<file path="src/rtl/serial_comparator_ctrl_pkg.sv">
// serial_comparator_ctrl_pkg: state and result encodings shared by the serial comparator and its consumers
package serial_comparator_ctrl_pkg;
  typedef enum logic [1:0] {
    ST_IDLE    = 2'd0,
    ST_COMPARE = 2'd1,
    ST_DONE    = 2'd2
  } state_t;
  typedef enum logic [1:0] {
    RES_EQ = 2'd0,
    RES_GT = 2'd1,
    RES_LT = 2'd2
  } res_t;
endpackage

</file>
<file path="src/rtl/onebit_comparator.sv">
// onebit_comparator: single-bit magnitude compare cell
module onebit_comparator (
  input  logic x,
  input  logic y,
  output logic g,
  output logic l,
  output logic e
);
  assign g = x & ~y;
  assign l = ~x & y;
  assign e = ~(x ^ y);
endmodule

</file>
<file path="src/rtl/serial_comparator_ctrl.sv">
// serial_comparator_ctrl: MSB-first bit-serial magnitude compare, stopping at the first differing bit
module serial_comparator_ctrl
  import serial_comparator_ctrl_pkg::*;
#(
  parameter int WIDTH = 8
) (
  input  logic                       clk,
  input  logic                       rst,
  input  logic                       start,
  input  logic [WIDTH-1:0]           a,
  input  logic [WIDTH-1:0]           b,
  output logic                       busy,
  output logic                       done,
  output logic                       gt,
  output logic                       lt,
  output logic                       eq,
  output logic [$clog2(WIDTH):0]     cmp_cycles
);
  localparam int IDXW = $clog2(WIDTH);
  state_t state, state_nx;
  logic [WIDTH-1:0] a_q, b_q;
  logic [IDXW-1:0] idx;
  logic [IDXW:0] cnt;
  logic g, l, e, fin;
  onebit_comparator u_cell (
    .x(a_q[idx]),
    .y(b_q[idx]),
    .g(g),
    .l(l),
    .e(e)
  );
  // a mismatch or the last bit both end the walk, so idx never wraps
  assign fin = g | l | (idx == '0);
  always_ff @(posedge clk or posedge rst) begin
    if (rst) state <= ST_IDLE;
    else     state <= state_nx;
  end
  always_comb begin
    state_nx = (state == ST_IDLE)    ? (start ? ST_COMPARE : ST_IDLE) :
               (state == ST_COMPARE) ? (fin ? ST_DONE : ST_COMPARE) :
                                       ST_IDLE;
  end
  always_comb begin
    busy = state != ST_IDLE;
    done = state == ST_DONE;
  end
  always_ff @(posedge clk or posedge rst) begin
    if (rst) begin
      a_q        <= '0;
      b_q        <= '0;
      idx        <= '0;
      cnt        <= '0;
      gt         <= 1'b0;
      lt         <= 1'b0;
      eq         <= 1'b0;
      cmp_cycles <= '0;
    end else if (state == ST_IDLE && start) begin
      a_q <= a;
      b_q <= b;
      idx <= IDXW'(WIDTH - 1);
      cnt <= '0;
    end else if (state == ST_COMPARE) begin
      cnt <= cnt + 1'b1;
      if (fin) begin
        gt         <= g;
        lt         <= l;
        eq         <= e;
        cmp_cycles <= cnt + 1'b1;
      end else begin
        idx <= idx - 1'b1;
      end
    end
  end
endmodule

</file>
<file path="config.mk">
export PLATFORM = asap7
export DESIGN_NAME = serial_comparator_ctrl
export DESIGN_NICKNAME = d
export VERILOG_FILES = /design/src/rtl/serial_comparator_ctrl_pkg.sv /design/src/rtl/onebit_comparator.sv /design/src/rtl/serial_comparator_ctrl.sv
export SDC_FILE = /design/constraint.sdc
export NUM_CORES = 1
export LEC_CHECK = 0
export ABC_AREA = 1
export BUFFER_PORTS_ARGS = -buffer_cell BUFx2_ASAP7_75t_R
export CORE_ASPECT_RATIO = 0.7
export CORE_UTILIZATION = 50
export CORNER = TC
export CTS_CLUSTER_SIZE = 25
export DETAILED_ROUTE_END_ITERATION = 7
export HOLD_SLACK_MARGIN = 12.0
export PLACE_DENSITY_LB_ADDON = 0.3
export SYNTH_ARGS = -nofsm -noshare
export SYNTH_HDL_FRONTEND = slang
export SYNTH_SLANG_ARGS = --single-unit
</file>
<file path="constraint.sdc">
# times in ps, capacitances in fF
create_clock -name clk -period 298 [get_ports clk]
set_clock_uncertainty 15 [all_clocks]
set_input_delay 59.6 -clock clk [delete_from_list [all_inputs] [get_ports clk]]
set_output_delay 59.6 -clock clk [all_outputs]
set_load 10 [all_outputs]
</file>
After elaboration in Yosys (flattened, before gate mapping) --
Cells that the tools add are included.
Operators by class: add/sub/neg operators 2, multipliers 0, div/mod/pow operators 0, order comparisons 1, equal/unequal tests 3, shift operators 0, muxes and demuxes 13, bitwise logic cells 9, reductions and logical operators 7
Operators by type and width (number):
- $mux W3 | 3
- $mux W4 | 2
- $bmux W1 S3 | 2
- $mux W2 | 3
- $add A4 B1 Y4 const B | 1
- $lt A3 B4 Y1 const B | 1
- $not A1 Y1 | 4
- $reduce_bool A2 Y1 | 2
- $logic_not A3 Y1 | 1
- $mux W1 | 3
- $reduce_and A3 Y1 | 1
- $sub A3 B1 Y3 const B | 1
- $and A1 B1 Y1 | 2
- $eq A2 B1 Y1 const B | 1
- $eq A2 B2 Y1 const B | 1
- $logic_not A2 Y1 | 1
- $ne A2 B1 Y1 const B | 1
- $or A1 B1 Y1 | 2
- $reduce_and A2 Y1 | 1
- $logic_and A1 B1 Y1 | 1
- $xor A1 B1 Y1 | 1
Storage, ports and cells: bits in registers 32, bits in latches 0, bits in writable memories 0, memory bits (read-only) 0, output and inout port bits 9, word-level logic and storage cells 44, memories 0

Depth between registers and ports, before layout --
Gate-level depths: netlist of the first run.
depth after elaboration 9, depth in mapped cells 13, depth with buffers taken out 11

Hierarchy --
A second synthesis of the first run with hierarchy kept.
Second synthesis, totals: cells, all modules 172, area, all modules 25.325 µm²
Modules (own cells, without submodules):
- serial_comparator_ctrl | instances 1, cells an instance 168, area an instance 24.859 µm², seq. area each 12.131 µm²
- onebit_comparator | instances 1, cells an instance 4, area an instance 0.467 µm², seq. area each 0.000 µm²

Least setup slack after synthesis of the first run --
Ideal clock, no wire load.
path kind reg-to-reg, from register idx[0], to register cmp_cycles[0], library setup time 24.7 ps, arrival 285.0 ps, slack -26.7 ps, stages on the path, launching flop included 14, clock period less this slack 324.7 ps, cell sequence DFFASRHQNx1 BUFx12f BUFx12f NOR2x2 INVx2 AOI21x1 OAI21x1 NAND2x2 NOR2x1 OAI21x1 AND2x4 BUFx12f INVx4 OAI21x1
Between the ends: cells in the longest elaborated chain, start to end 7, elaborated cells on any way between the ends 12, classes of those cells mux (4); bitwise (6); reduce/logical (2)
Ends and longest elaborated chain:
- start, declared | RTL line serial_comparator_ctrl.sv:22 | logic [IDXW-1:0] idx;
- start signal, assigned | RTL line serial_comparator_ctrl.sv:60 | idx <= IDXW'(WIDTH - 1);
- start signal, assigned | RTL line serial_comparator_ctrl.sv:70 | idx <= idx - 1'b1;
- $bmux W1 S3 (on tied branches) | RTL line serial_comparator_ctrl.sv:27, serial_comparator_ctrl.sv:26
- $mux W1 (on tied branches) | RTL line serial_comparator_ctrl.sv:27, serial_comparator_ctrl.sv:26
- $not A1 Y1 (on tied branches) | RTL line onebit_comparator.sv:9, onebit_comparator.sv:10
- $and A1 B1 Y1 (on tied branches) | RTL line onebit_comparator.sv:9, onebit_comparator.sv:10
- $or A1 B1 Y1 | RTL line serial_comparator_ctrl.sv:33 | assign fin = g | l | (idx == '0);
- $or A1 B1 Y1 (*) | RTL line serial_comparator_ctrl.sv:33
- $reduce_and A3 Y1 (no line) (*)
- end signal, assigned | RTL line serial_comparator_ctrl.sv:68 | cmp_cycles <= cnt + 1'b1;
- end, declared | RTL line serial_comparator_ctrl.sv:17 | output logic [$clog2(WIDTH):0] cmp_cycles
Every way passes the cells marked *; elsewhere a longest branch is shown, timed or not. The select of a mux whose other input is x is not followed. A chain may end at the register's enable or synchronous reset.

Worst setup path after layout of the first run --
from register idx[0], to register state[0]
Between the ends: cells in the longest elaborated chain, start to end 9, elaborated cells on any way between the ends 14, classes of those cells mux (7); bitwise (6); reduce/logical (1)
Ends and longest elaborated chain:
- $bmux W1 S3 (on tied branches) | RTL line serial_comparator_ctrl.sv:27, serial_comparator_ctrl.sv:26
- $mux W1 (on tied branches) | RTL line serial_comparator_ctrl.sv:27, serial_comparator_ctrl.sv:26
- $not A1 Y1 (on tied branches) | RTL line onebit_comparator.sv:9, onebit_comparator.sv:10
- $and A1 B1 Y1 (on tied branches) | RTL line onebit_comparator.sv:9, onebit_comparator.sv:10
- $or A1 B1 Y1 | RTL line serial_comparator_ctrl.sv:33
- $or A1 B1 Y1 (*) | RTL line serial_comparator_ctrl.sv:33
- $mux W2 (*) (2 in series) | RTL line serial_comparator_ctrl.sv:40 | (state == ST_COMPARE) ? (fin ? ST_DONE : ST_COMPARE) :
- $mux W2 (*) | RTL line serial_comparator_ctrl.sv:39 | state_nx = (state == ST_IDLE) ? (start ? ST_COMPARE : ST_IDLE) :
- named net state_nx[0] | RTL line serial_comparator_ctrl.sv:20 | state_t state, state_nx;
- end signal, assigned | RTL line serial_comparator_ctrl.sv:36 | else state <= state_nx;
- end, declared | RTL line serial_comparator_ctrl.sv:20
Mark *: on every way through the listed nets, which the timed path passes. The rest lies on a longest branch. The select of a mux whose other input is x is not followed.

==> results.md, run 1 <==
- The top cell type by total area after synthesis is DFFASRHQNx1.
- The switching power is 404 µW.
- The share of the Yosys chip area taken by registers is 0.435.
- The capturing element type of the critical path is a flip-flop.
- The DRC violation count after routing is 0.
- Setup slack on the worst reg-to-reg path comes out at -16 ps.
- The number of sinks driven by the clock tree is 32.
- The number of detailed-route iterations in the first pass is 3.
- The number of clock buffers inserted by TritonCTS is 5.
- The instance area at placement is 32.6 µm².
- The number of global-route vias before repair is 1,876.
- The clock tree synthesis step divided the H-tree into 2 levels.
- The checks that failed: setup timing.
- OpenSTA, run right after detailed placement, puts the worst setup slack at -17.2 ps.
- Of the total power, combinational logic draws 0.613.
- The share of cells above drive strength 1 is 0.289.
- The final critical-path share of the clock period is 1.06.
- The post-synthesis instance area is 27.9 µm².
- For the finished layout, the period the worst path requires is 314 ps.
- The worst pin sits at a relative slew slack of 0.696.
- The achievable frequency is 3180 MHz.
- Entering global routing, the biggest net connects 36 pins.
- The die outline area is 90.2 µm².
- Clock-pin slew was measured on the worst setup and hold paths at 30 ps.
- TritonCTS built the clock tree.
- After detailed routing, the average wire length per cell comes to 1.39 µm.
- The number of antenna diodes in the final layout is 0.
- Overall power consumption after layout is estimated at 842 µW.
- In the post-synthesis netlist, the biggest area contributors are DFFASRHQNx1 (43%), NOR2x1 (10%), OAI21x1 (7.1%).
- The first global-routing pass estimated 819 µm of wire.
- The leakage power summed over all cells is 0.0242 µW.
- The type of the worst setup path is reg -> reg.
- In this run the deepest clock path goes through 2 buffers.
- The setup total negative slack is -126 ps.
- The weighted congestion reported at the end of routability-driven placement is 0.536.
- Setup repair after global routing could not meet its margin everywhere.
- In the layout the commonest cells are BUFx2 (49), DFFASRHQNx1 (32), TIEHIx1 (32).
- The final layout contains 310 nets.
- The leftover overflow at the end of global routing is 0.
- The switching share of power is 0.480.
- For the pin with the worst max-slew slack, the measured transition is 97.4 ps.
- The die outline width is 10.9 µm.
- The height of the chip is 8.25 µm.
- For this configuration, the core starts out at a cell density of 0.530.
- In this run the standard cell core region covers 52.6 µm².
- Of the post-synthesis cell area, the dominant cell type holds 0.435.
- The relative contribution of the clock network to total power is 0.090.
- The aggregate routed wire length is 465 µm.
- The via count is 1,907.
- The count of pins over their slew limit is 0.
- After synthesis, the share of flip-flops with an asynchronous set or reset is 1.00.
- 28 I/O pins were placed.
- Synthesis produced 201 cells.
- The global-route total usage across every layer is 0.0705.
- For this run, the number of Yosys warnings is 1.
- The half-perimeter wire length of the detailed placement result is 349 µm.
- The maximum resistive drop on vdd is 0.0103 V.
- The tool flagged a number of max-cap violations equal to 0.
- In the routed layout, each cell is associated on average with a via count of 5.69.
- The mean instance size in the synthesized netlist is 0.139 µm².
- Of all nets on the critical path, the largest fanout is 5.
- The most used flip-flop cell after synthesis is DFFASRHQNx1.
- The required time of the worst setup path is 317 ps.
- The count of nets left with antenna violations once routing finished came out at 0.
- At the later pin of the worst-skew pair, clock insertion delay measures 50 ps.
- The count of state elements after synthesis is 32.
- The root buffer cell chosen for the clock tree is BUFx2.
- The post-route cell area is 35.1 µm².
- The final worst slack is -16.4 ps.
- The data arrival time of the critical path is 333 ps.
- Power spread over the standard cell area amounts to 24,000 mW/mm².
- The internal cell power is 438 µW.
- The count of buffers inserted at the top-level ports is 27.
- The number of different library cells in the post-synthesis netlist is 24.
- The floorplan has 22 rows.
- The kind of start point of the critical path is a flip-flop.
- The layout-stage area growth over the synthesis result is 25.9%.
- Setup violations remaining at the end of the flow were counted as 11.
- Measured on the finished design, the core utilization comes to 0.668.
- The count of endpoints failing hold in the final timing report is 0.
- The first routing iteration left 55 violations.
- The flow ran to the end, but the final reports show violations.
- The share of total power dissipated in sequential elements is 0.297.
- Leaving out fill and tap cells, the most frequent cell in the layout is BUFx2.
- The type of the worst min-delay path is in -> async.
-- state kept, by name (all words and copies together) (netlist names) --
register	flops
lt	1
cnt	4
cmp_cycles	4
idx	3
eq	1
gt	1
state	2
b_q	8
a_q	8
-- synth_stat cells, types with 2 or more instances --
master	number
INVx1	30
NOR2x1	32
XOR2x2	4
AND3x1	2
INVx2	3
OAI21x1	17
NAND2x1	19
AO32x1	3
AND2x4	2
BUFx12f	3
NAND3x1	4
DFFASRHQNx1	32
BUFx2	3
AO21x1	21
NAND2x2	2
OR3x1	2
AOI21x1	15
-- power by group through the flow --
stage	clock, µW	combinational [µW]	sequential [µW]
floorplan	0	440	248
global placement	0	490	252
detailed placement	0	497	253
CTS	76.7	517	251
global route	79.7	540	254
finish	75.6	516	250
-- worst paths after layout --
check / depth (start not counted) / to / startpoint
min in group clk: 3 / a_q[7] / a[7]
worst max-delay path: 11 / state[0] / idx[0]
worst min-delay path: 3 / a_q[7] / rst
max in group asynchronous: 3 / idx[1] / rst
worst max register to register: 11 / state[0] / idx[0]
worst min register to register: 1 / cmp_cycles[3] / cmp_cycles[3]
-- kinds of logic (layout without fill, tap and decap cells) --
logic type                after synthesis  in the layout  synth area share
other                                   1             32           0.00157
and+or+nand+nor                        65             65             0.225
AOI/OAI and AO/OA                      56             56             0.212
xor gates and xnor gates                4              4            0.0230
buffers and inverters                  43            102             0.104
DFF                                    32             32             0.435
-- worst max-delay path, stage by stage (launching register included) --
cell and delay (ps):
DFFASRHQNx1 70, BUFx6f 28, BUFx6f 20, AOI21x1 13, NAND2x1 16, INVx1 13
OAI21x1 14, NAND2x2 20, NAND2x1 12, AOI21x1 30, BUFx3 27, AO21x1 17
-- final cells by class --
| type | instances | area (µm²) |
|---|---|---|
| Clock buffer | 7 | 0.642 |
| Tap cell | 44 | 1.28 |
| Inverter | 35 | 1.69 |
| Tie cell | 32 | 1.40 |
| Timing Repair Buffer | 60 | 5.03 |
| Multi-Input combinational cell | 125 | 12.9 |
| Sequential cell | 32 | 12.1 |
| Fill cell | 307 | 17.5 |
-- metal layers --
metal / wire length (µm) / part of all wire / GRT usage
M2: 197 / 0.42 / 0.166
M3: 216 / 0.46 / 0.132
M4: 32 / 0.069 / 0.0212
M5: 19 / 0.041 / 0.0272
M6: 0 / 0 / 0
M7: 0 / 0 / 0
-- repair_timing --
action / in CTS / in global routing
resized for setup: 3 / 0
cloned: 1 / 0
hold endpoints to repair: 16 / 0
pin swaps: 10 / 2
setup buffers: 4 / 0
hold buffers: 16 / 0
endpoints found under the setup margin: 10 / 12
-- through the flow --
| stage | instances | hold WS [ps] |
|---|---|---|
| 2_1_floorplan | 232 | 39.9 |
| 3_3_place_gp | 307 | 41.6 |
| 3_5_place_dp | 307 | 42.2 |
| 4_1_cts | 335 | 24.8 |
| 5_1_grt | 335 | 24.3 |
| 6_report | 335 | 22.4 |
No activity file was read; power rests on OpenSTA's default activity.
==> run 2: changes to the inputs <==
- GPL_TIMING_DRIVEN: not set -> 0
==> run 2 against run 1 <==
Compared with the run above:
- the flow still finishes with violations (setup timing)
- clock power rose by 32%
- via count is 2.6% higher
- wire length up 2.2%
- global-route usage fell by 0.23 points
- critical path type unchanged
- critical endpoint is now idx[0]
- highest routed layer unchanged
==> results.md, run 2 (synthesized netlist as in run 1, its figures left out) <==
- The capturing element type of the critical path was a flip-flop (unchanged).
- The final critical-path share of the clock period is 1.07 (was 1.06).
- The switching power is 413 µW (was 404 µW).
- The weighted congestion reported at the end of routability-driven placement was 0.511 (was 0.536).
- The count of buffers inserted at the top-level ports came to 27 (unchanged).
- The reported max-cap violation count is 0 (unchanged).
- The root buffer cell is BUFx2 (unchanged).
- The critical register-to-register path endpoint is idx[0] (was state[0]).
- The transition time at the pin with the least slew margin is 269 ps (was 97.4 ps).
- The aggregate routed wire length is 475 µm (was 465 µm).
- The achievable frequency came to 3140 MHz (was 3180 MHz).
- The post-placement worst setup slack is -43.6 ps (was -17.2 ps).
- The maximum resistive drop on vdd was 0.0110 V (was 0.0103 V).
- The antenna diode count is 0 (unchanged).
- The routed wire length per instance is 1.40 µm (was 1.39 µm).
- The final worst slack is -20.4 ps (was -16.4 ps).
- The leakage power summed over all cells came to 0.0250 µW (was 0.0242 µW).
- The share of cells above drive strength 1 was 0.304 (was 0.289).
- Registers with the highest flip-flop counts: a_q: 8 flops, b_q: 8 flops (unchanged).
- The post-placement cell count is 303 (was 307).
- The DRC violation count after routing is 0 (unchanged).
- The CTS tree was built (unchanged).
- The clock transition at the registers of the reported paths is 32 ps (was 30 ps).
- The shortest period the worst path allows is 318 ps (was 314 ps).
- The peak fanout along the critical path is 8 (was 5).
- The per-cell via count in the routed design is 5.75 (was 5.69).
- Status: finished with violations (unchanged).
- Ordered list of cells on the worst path: BUFx12, BUFx12f, NOR2x2, INVx2, AOI21x1, OAI21x1, NAND2x2, NAND2x1, AOI21x1, XOR2x2, OAI21x1 (was BUFx6f, BUFx6f, AOI21x1, NAND2x1, INVx1, OAI21x1, NAND2x2, NAND2x1, AOI21x1, BUFx3, AO21x1).
- The most common library cell in the layout ignoring fill and taps is BUFx2 (unchanged).
- The height of the chip came to 8.25 µm (unchanged).
- The type of the worst min-delay path is in -> reg (was in -> async).
- The startpoint identified for the worst hold timing path is b[4].
- The initial standard-cell utilization of the core came to 0.530 (unchanged).
- The number of filler cells placed in the layout is 289 (was 307).
- The number of global-route vias before repair came to 1,783 (was 1,876).
- The share of total power in combinational logic is 0.606 (was 0.613).
- Highest-count cells in the layout ignoring fill and taps: BUFx2 (51), DFFASRHQNx1 (32), TIEHIx1 (32) (was BUFx2 (49), DFFASRHQNx1 (32), TIEHIx1 (32)).
- The type of the worst setup path is reg -> reg (unchanged).
- The internal cell power is 475 µW (was 438 µW).
- The reg2reg setup slack is -20 ps (was -16 ps).
- The number of placement rows is 22 (unchanged).
- The global-route total usage across every layer is 0.0682 (was 0.0705).
- The number of buffers and inverters on the critical path is 3 (was 4).
- The via count was 1,956 (was 1,907).
- The total chip power is 888 µW (was 842 µW).
- The portion of total power attributed to sequential cells is 0.282 (was 0.297).
- The final antenna-violating net count was 0 (unchanged).
- Violated checks: setup timing (unchanged).
- The total I/O pin count is 28 (unchanged).
- The die outline area came to 90.2 µm² (unchanged).
- The total power per unit cell area is 24,800 mW/mm² (was 24,000 mW/mm²).
- The endpoint with the worst hold slack is b_q[4].
- The leftover overflow at the end of global routing is 0 (unchanged).
- The count of pins over their slew limit is 0 (unchanged).
- The relative contribution of the clock network to total power is 0.112 (was 0.090).
- The kind of start point of the critical path is a flip-flop (unchanged).
- The worst reg2reg path depth is 11 (unchanged).
- The kind of cell adding the most delay to the critical path was flip-flops (was buffers and inverters).
- The number of clock buffers inserted by TritonCTS is 5 (unchanged).
- The pin count of the biggest net entering global routing was 33 (was 36).
- The data arrival time of the critical path is 342 ps (was 333 ps).
- The depth of the CTS H-tree was 2 (unchanged).
- The layout-stage area growth over the synthesis result is 28.4% (was 25.9%).
- The number of sinks driven by the clock tree is 32 (unchanged).
- The area of the core region came to 52.6 µm² (unchanged).
- The critical path's slowest cell is DFFASRHQNx1 (unchanged).
- The required time of the worst setup path is 321 ps (was 317 ps).
- The number of nets in the layout came to 314 (was 310).
- The clock tree buffer depth is 2 (unchanged).
- The latest clock arrival within the worst-skew pair was 52 ps (was 50 ps).
- The number of cells in the finished layout apart from fillers was 340 (was 335).
- The relative max-transition margin came to 0.160 (was 0.696).
- The worst hold path passes through 3 cells.
- The largest stage delay on the critical path is 70 ps (about the same).
- The setup total negative slack is -167 ps (was -126 ps).
- The DRC violation total after the first TritonRoute iteration is 43 (was 55).
- The startpoint of the lowest-slack register-to-register path was idx[0] (unchanged).
- The switching share of power is 0.465 (was 0.480).
- The die outline width was 10.9 µm (unchanged).
- The count of endpoints failing hold in the final timing report is 0 (unchanged).
- The number of detailed-route iterations in the first pass is 3 (unchanged).
- Unrepaired setup endpoints after global routing: true (unchanged).
- The number of setup violations in the final report is 11 (unchanged).
- The global-route wire length before repair is 784 µm (was 819 µm).
- The tightest hold margin is 24.7 ps (was 22.4 ps).
- The half-perimeter wire length of the detailed placement result is 341 µm (was 349 µm).
- The number of cells on the critical path is 11 (unchanged).
[run 2: worst max-delay path by stage]
stage	from	to	slack [ps]
3_5_place_dp	idx[0]	cmp_cycles[0]	-44
6_report	idx[0]	idx[0]	-20
5_1_grt	idx[0]	cmp_cycles[0]	-31
4_1_cts	idx[0]	cmp_cycles[0]	-18
2_1_floorplan	idx[0]	cmp_cycles[0]	-25
3_3_place_gp	idx[0]	cmp_cycles[0]	-40
[run 2: routing by layer]
metal,global-route usage,part of all wire,routed length [µm],vias up
M5,0.0286,0.040,19,0
M6,0,0,0,0
M3,0.122,0.45,212,108
M4,0.0220,0.10,48,22
M2,0.164,0.41,193,1042
M1,-,-,-,784
M7,0,0,0,-
[run 2: layout make-up]
type / instances / area, µm² / share of cell area
inverters: 35 / 1.74 / 0.0484
multi-input cells: 125 / 13.0 / 0.363
well taps: 44 / 1.28 / 0.0358
clock buffers: 8 / 0.948 / 0.0265
repair buffers: 57 / 4.39 / 0.123
tie cells: 32 / 1.40 / 0.0391
flip-flops and latches: 32 / 12.1 / 0.339
plain buffers: 7 / 0.933 / 0.0260
[run 2: worst min-delay path, delay by kind of cell]
family	cells	cell delay, ps
AOI/OAI and AO/OA	1	19
buffers and inverters	2	32
[run 2: repair_timing]
item                                    CTS  global route
endpoints found under the hold margin    16             0
hold buffers                             16             0
setup buffers                             1            12
cloned                                    0             1
gates resized for setup                   0             7
pin swaps                                 3            16
endpoints found under the setup margin   11            13
[run 2: per-stage QoR]
step	cell area (µm²)	util
final	35.8	0.681
after global routing	35.8	0.681
after CTS	34.7	0.660
after detailed placement	32.5	0.618
after global placement	32.5	0.618
after floorplan	29.2	-
[run 2: power by group through the flow]
stage | clock network [µW] | registers (µW) | logic [µW]
2_1_floorplan | 0 | 248 | 440
3_3_place_gp | 0 | 253 | 486
3_5_place_dp | 0 | 254 | 492
4_1_cts | 100 | 250 | 505
5_1_grt | 103 | 254 | 564
6_report | 99.6 | 250 | 538
==> run 3: changes to the inputs <==
- ABC_AREA: 1 -> not set
==> run 3 against run 2 <==
Compared with the run above:
- the flow still finishes with violations (setup timing)
- first-iteration DRC count decreased by 19%
- clock power decreased by 24%
- critical path depth decreased by 3
- utilization decreased by 3.0 points
- via count increased by 1.7%
- design area decreased by 6.8%
- non-clock buffer count decreased by 5
- sequential power increased by 2%
- count of clock-buffer cells in the layout decreased by 1
- power decreased by 0.81%
- worst setup slack got worse by 16 ps
==> results.md, run 3 <==
- The layout-stage area growth over the synthesis result is 26.7% (was 28.4%).
- The reg2reg setup slack is -36 ps (was -20 ps).
- The critical path's slowest cell is DFFASRHQNx1 (unchanged).
- The kind of start point of the critical path is a flip-flop (unchanged).
- The depth of the CTS H-tree is 2 (unchanged).
- The post-synthesis instance area is 26.4 µm² (was 27.9 µm²).
- The number of filler cells placed in the layout is 271 (was 289).
- The share of the synthesized netlist area taken by xor and xnor gates is 0.0122 (was 0.0230).
- The share of synthesized cell area in full adder, half adder and majority cells is 0 (unchanged).
- The number of detailed-route iterations in the first pass is 2 (was 3).
- The aggregate routed wire length came to 506 µm (was 475 µm).
- The critical register-to-register path endpoint is cmp_cycles[0] (was idx[0]).
- The critical path capture point is cmp_cycles[0] (was idx[0]).
- The share of cells above drive strength 1 is 0.451 (was 0.304).
- The largest family of logic cells by synthesized area is compound AO/OA/AOI/OAI gates (was simple AND/OR/NAND/NOR gates).
- The peak fanout along the critical path came to 7 (was 8).
- The per-cell via count in the routed design is 6.38 (was 5.75).
- The type of the worst min-delay path is in -> reg (unchanged).
- The number of different library cells in the post-synthesis netlist is 29 (was 24).
- The leftover overflow at the end of global routing is 0 (unchanged).
- The leakage power summed over all cells came to 0.0226 µW (was 0.0250 µW).
- The routed wire length per instance is 1.62 µm (was 1.40 µm).
- The count of endpoints failing hold in the final timing report is 0 (unchanged).
- The type of the worst setup path is reg -> reg (unchanged).
- The portion of synthesized cell area occupied by the leading cell type is 0.460 (was 0.435).
- The weighted congestion reported at the end of routability-driven placement is 0.541 (was 0.511).
- The number of buffers and inverters on the critical path came to 2 (was 3).
- The worst setup path startpoint is idx[0] (unchanged).
- The die outline area is 86.2 µm² (was 90.2 µm²).
- The fraction of the yosys area taken by sequential cells was 0.460 (was 0.435).
- The global-route wire length before repair is 806 µm (was 784 µm).
- The setup total negative slack is -358 ps (was -167 ps).
- The final antenna-violating net count is 0 (unchanged).
- The most frequent cell on the critical path is OA211x2.
- The kind of cell adding the most delay to the critical path is compound AO/OA/AOI/OAI gates (was flip-flops).
- The latest clock arrival within the worst-skew pair is 50 ps (was 52 ps).
- The height of the chip is 8.08 µm (was 8.25 µm).
- The count of state elements after synthesis is 32 (unchanged).
- The top cell type by total area after synthesis is DFFASRHQNx1 (unchanged).
- The number of cells on the critical path was 8 (was 11).
- The required time of the worst setup path came to 317 ps (was 321 ps).
- The count of pins over their slew limit is 0 (unchanged).
- The die outline width was 10.7 µm (was 10.9 µm).
- The post-synthesis instance total was 181 (was 201).
- The antenna diode count came to 0 (unchanged).
- The achievable frequency is 2990 MHz (was 3140 MHz).
- The number of sinks driven by the clock tree is 32 (unchanged).
- The complex-gate fraction of the synthesized area came to 0.260 (was 0.212).
- Ordered list of cells on the worst path: BUFx6f, NAND2x1, OA211x2, OR3x1, OA211x2, BUFx6f, NOR2x2, OA211x2 (was BUFx12, BUFx12f, NOR2x2, INVx2, AOI21x1, OAI21x1, NAND2x2, NAND2x1, AOI21x1, XOR2x2, OAI21x1).
- Top post-synthesis cells by count: DFFASRHQNx1 (32), INVx1 (24), NAND2x1 (24) (was DFFASRHQNx1 (32), NOR2x1 (32), INVx1 (30)).
- The final worst slack is -36.0 ps (was -20.4 ps).
- The relative max-transition margin is 0.145 (was 0.160).
- The final critical-path share of the clock period is 1.12 (was 1.07).
- The worst reg2reg path depth is 8 (was 11).
- The shortest period the worst path allows was 334 ps (was 318 ps).
- The DRC violation count after routing is 0 (unchanged).
- Status: finished with violations (unchanged).
- The reported max-cap violation count is 0 (unchanged).
- Unrepaired setup endpoints after global routing: true (unchanged).
- The total power per unit cell area is 26,400 mW/mm² (was 24,800 mW/mm²).
- The simple logic cell fraction of the synthesized area is 0.192 (was 0.225).
- The number of global-route vias before repair is 1,705 (was 1,783).
- The number of clock buffers inserted by TritonCTS is 5 (unchanged).
- Registers with the highest flip-flop counts: a_q: 8 flops, b_q: 8 flops (unchanged).
- The number of placement rows is 22 (unchanged).
- The DRC violation total after the first TritonRoute iteration was 35 (was 43).
- The clock tree buffer depth is 2 (unchanged).
- The number of nets in the layout was 287 (was 314).
- The transition time at the pin with the least slew margin is 273 ps (was 269 ps).
- The maximum resistive drop on vdd was 0.00791 V (was 0.0110 V).
- The CTS tree was built (unchanged).
- The startpoint of the lowest-slack register-to-register path is idx[0] (unchanged).
- The share of async-settable or async-resettable flops after synthesis came to 1.00 (unchanged).
- In the post-synthesis netlist, the cell with the most instances is DFFASRHQNx1.
- The half-perimeter wire length of the detailed placement result is 360 µm (was 341 µm).
- The total I/O pin count came to 28 (unchanged).
- The mean instance size in the synthesized netlist was 0.146 µm² (was 0.139 µm²).
- The multi-input logic area is 12.2 µm² (was 13.0 µm²).
- Top area cells in the synthesized netlist: DFFASRHQNx1 (46%), OA21x2 (8.1%), NAND2x1 (8.0%) (was DFFASRHQNx1 (43%), NOR2x1 (10%), OAI21x1 (7.1%)).
- The clock transition at the registers of the reported paths was 29 ps (was 32 ps).
- The final core utilization is 0.651 (was 0.681).
- The via count came to 1,989 (was 1,956).
- The capturing element type of the critical path is a flip-flop (unchanged).
- The root buffer cell was BUFx2 (unchanged).
- The number of setup violations in the final report is 12 (was 11).
- The initial standard-cell utilization of the core is 0.514 (was 0.530).
- The area of the core region is 51.3 µm² (was 52.6 µm²).
- The data arrival time of the critical path came to 353 ps (was 342 ps).
- The most used flip-flop cell after synthesis is DFFASRHQNx1 (unchanged).
- The number of synthesis warnings is 1 (unchanged).
- The largest stage delay on the critical path is 75 ps (was 70 ps).
- The total chip power is 881 µW (was 888 µW).
- The pin count of the biggest net entering global routing was 33 (unchanged).
- Highest-count cells in the layout ignoring fill and taps: BUFx2 (54), DFFASRHQNx1 (32), TIEHIx1 (32) (was BUFx2 (51), DFFASRHQNx1 (32), TIEHIx1 (32)).
- The global-route total usage across every layer is 0.0721 (was 0.0682).
- The register area came to 12.1 µm² (unchanged).
- The most common library cell in the layout ignoring fill and taps is BUFx2 (unchanged).
- The count of buffers inserted at the top-level ports was 27 (unchanged).
- Violated checks: setup timing (unchanged).
[run 3: changes by cell type in the layout (fill, tap and decap cells not counted), moves of 5 or more]
cell,previous run,this run
NOR2x1,31,2
OA21x2,0,21
AO21x1,21,3
AOI21x1,15,2
OAI21x1,17,6
OA211x2,0,9
OR2x2,0,8
INVx1,30,23
NAND2x1,17,24
BUFx3,13,8
OR4x1,0,5
[run 3: where the power goes]
part | internal, µW | switching [µW]
clock network | 34.4 | 40.9
logic | 259 | 291
registers | 212 | 42.9
total | 506 | 375
[run 3: worst min-delay path by stage]
stage,cells past startpoint,startpoint,end
after CTS,2,b[4],b_q[4]
after global routing,3,b[7],b_q[7]
final,3,a[5],a_q[5]
after global placement,2,gt,gt
after floorplan,1,start,state[0]
after detailed placement,2,gt,gt
[run 3: cells by family after synthesis]
| group | after synthesis |
|---|---|
| XOR/XNOR | 2 |
| AND/OR/NAND/NOR | 56 |
| other | 1 |
| AO/OA/AOI/OAI | 56 |
| flip-flops | 32 |
| buffers and inverters | 34 |
[run 3: cell type report]
cell class              count  area share
plain buffers              10      0.0292
inverters                  24      0.0319
multi-input cells         114       0.367
repair buffers             49       0.110
well taps                  44      0.0384
flip-flops and latches     32       0.363
tie cells                  32      0.0419
clock buffers               7      0.0192
[run 3: metrics by stage]
stage	instances	cell area, µm²	hold slack, ps	setup WS (ps)
after global routing	312	33.4	25.3	-42.9
final	312	33.4	28.8	-36.0
after CTS	299	32.4	12.1	-35.4
after global placement	283	31.0	52.9	-32.8
after detailed placement	283	31.0	53.1	-34.0
after floorplan	212	27.7	51.2	-18.0
[run 3: worst register-to-register path: stages, from the launching register on]
cell and delay, ps:
DFFASRHQNx1 75, BUFx6f 28, NAND2x1 9, OA211x2 35, OR3x1 33, OA211x2 47
BUFx6f 24, NOR2x2 21, OA211x2 32
[run 3: layer usage]
| layer | track usage | routed length (µm) | up-vias |
|---|---|---|---|
| M1 | - | - | 753 |
| M7 | 0 | 0 | - |
| M3 | 0.123 | 220 | 148 |
| M5 | 0.0220 | 20 | 0 |
| M6 | 0 | 0 | 0 |
| M2 | 0.186 | 212 | 1070 |
| M4 | 0.0278 | 52 | 18 |
[run 3: timing repair]
action | 4_1_cts | 5_1_grt
pin swaps | 1 | 4
resized for setup | 4 | 3
endpoints found under the setup margin | 12 | 13
setup buffers | 2 | 0
hold buffers | 4 | 13
hold endpoints to repair | 4 | 13
gates cloned | 3 | 0
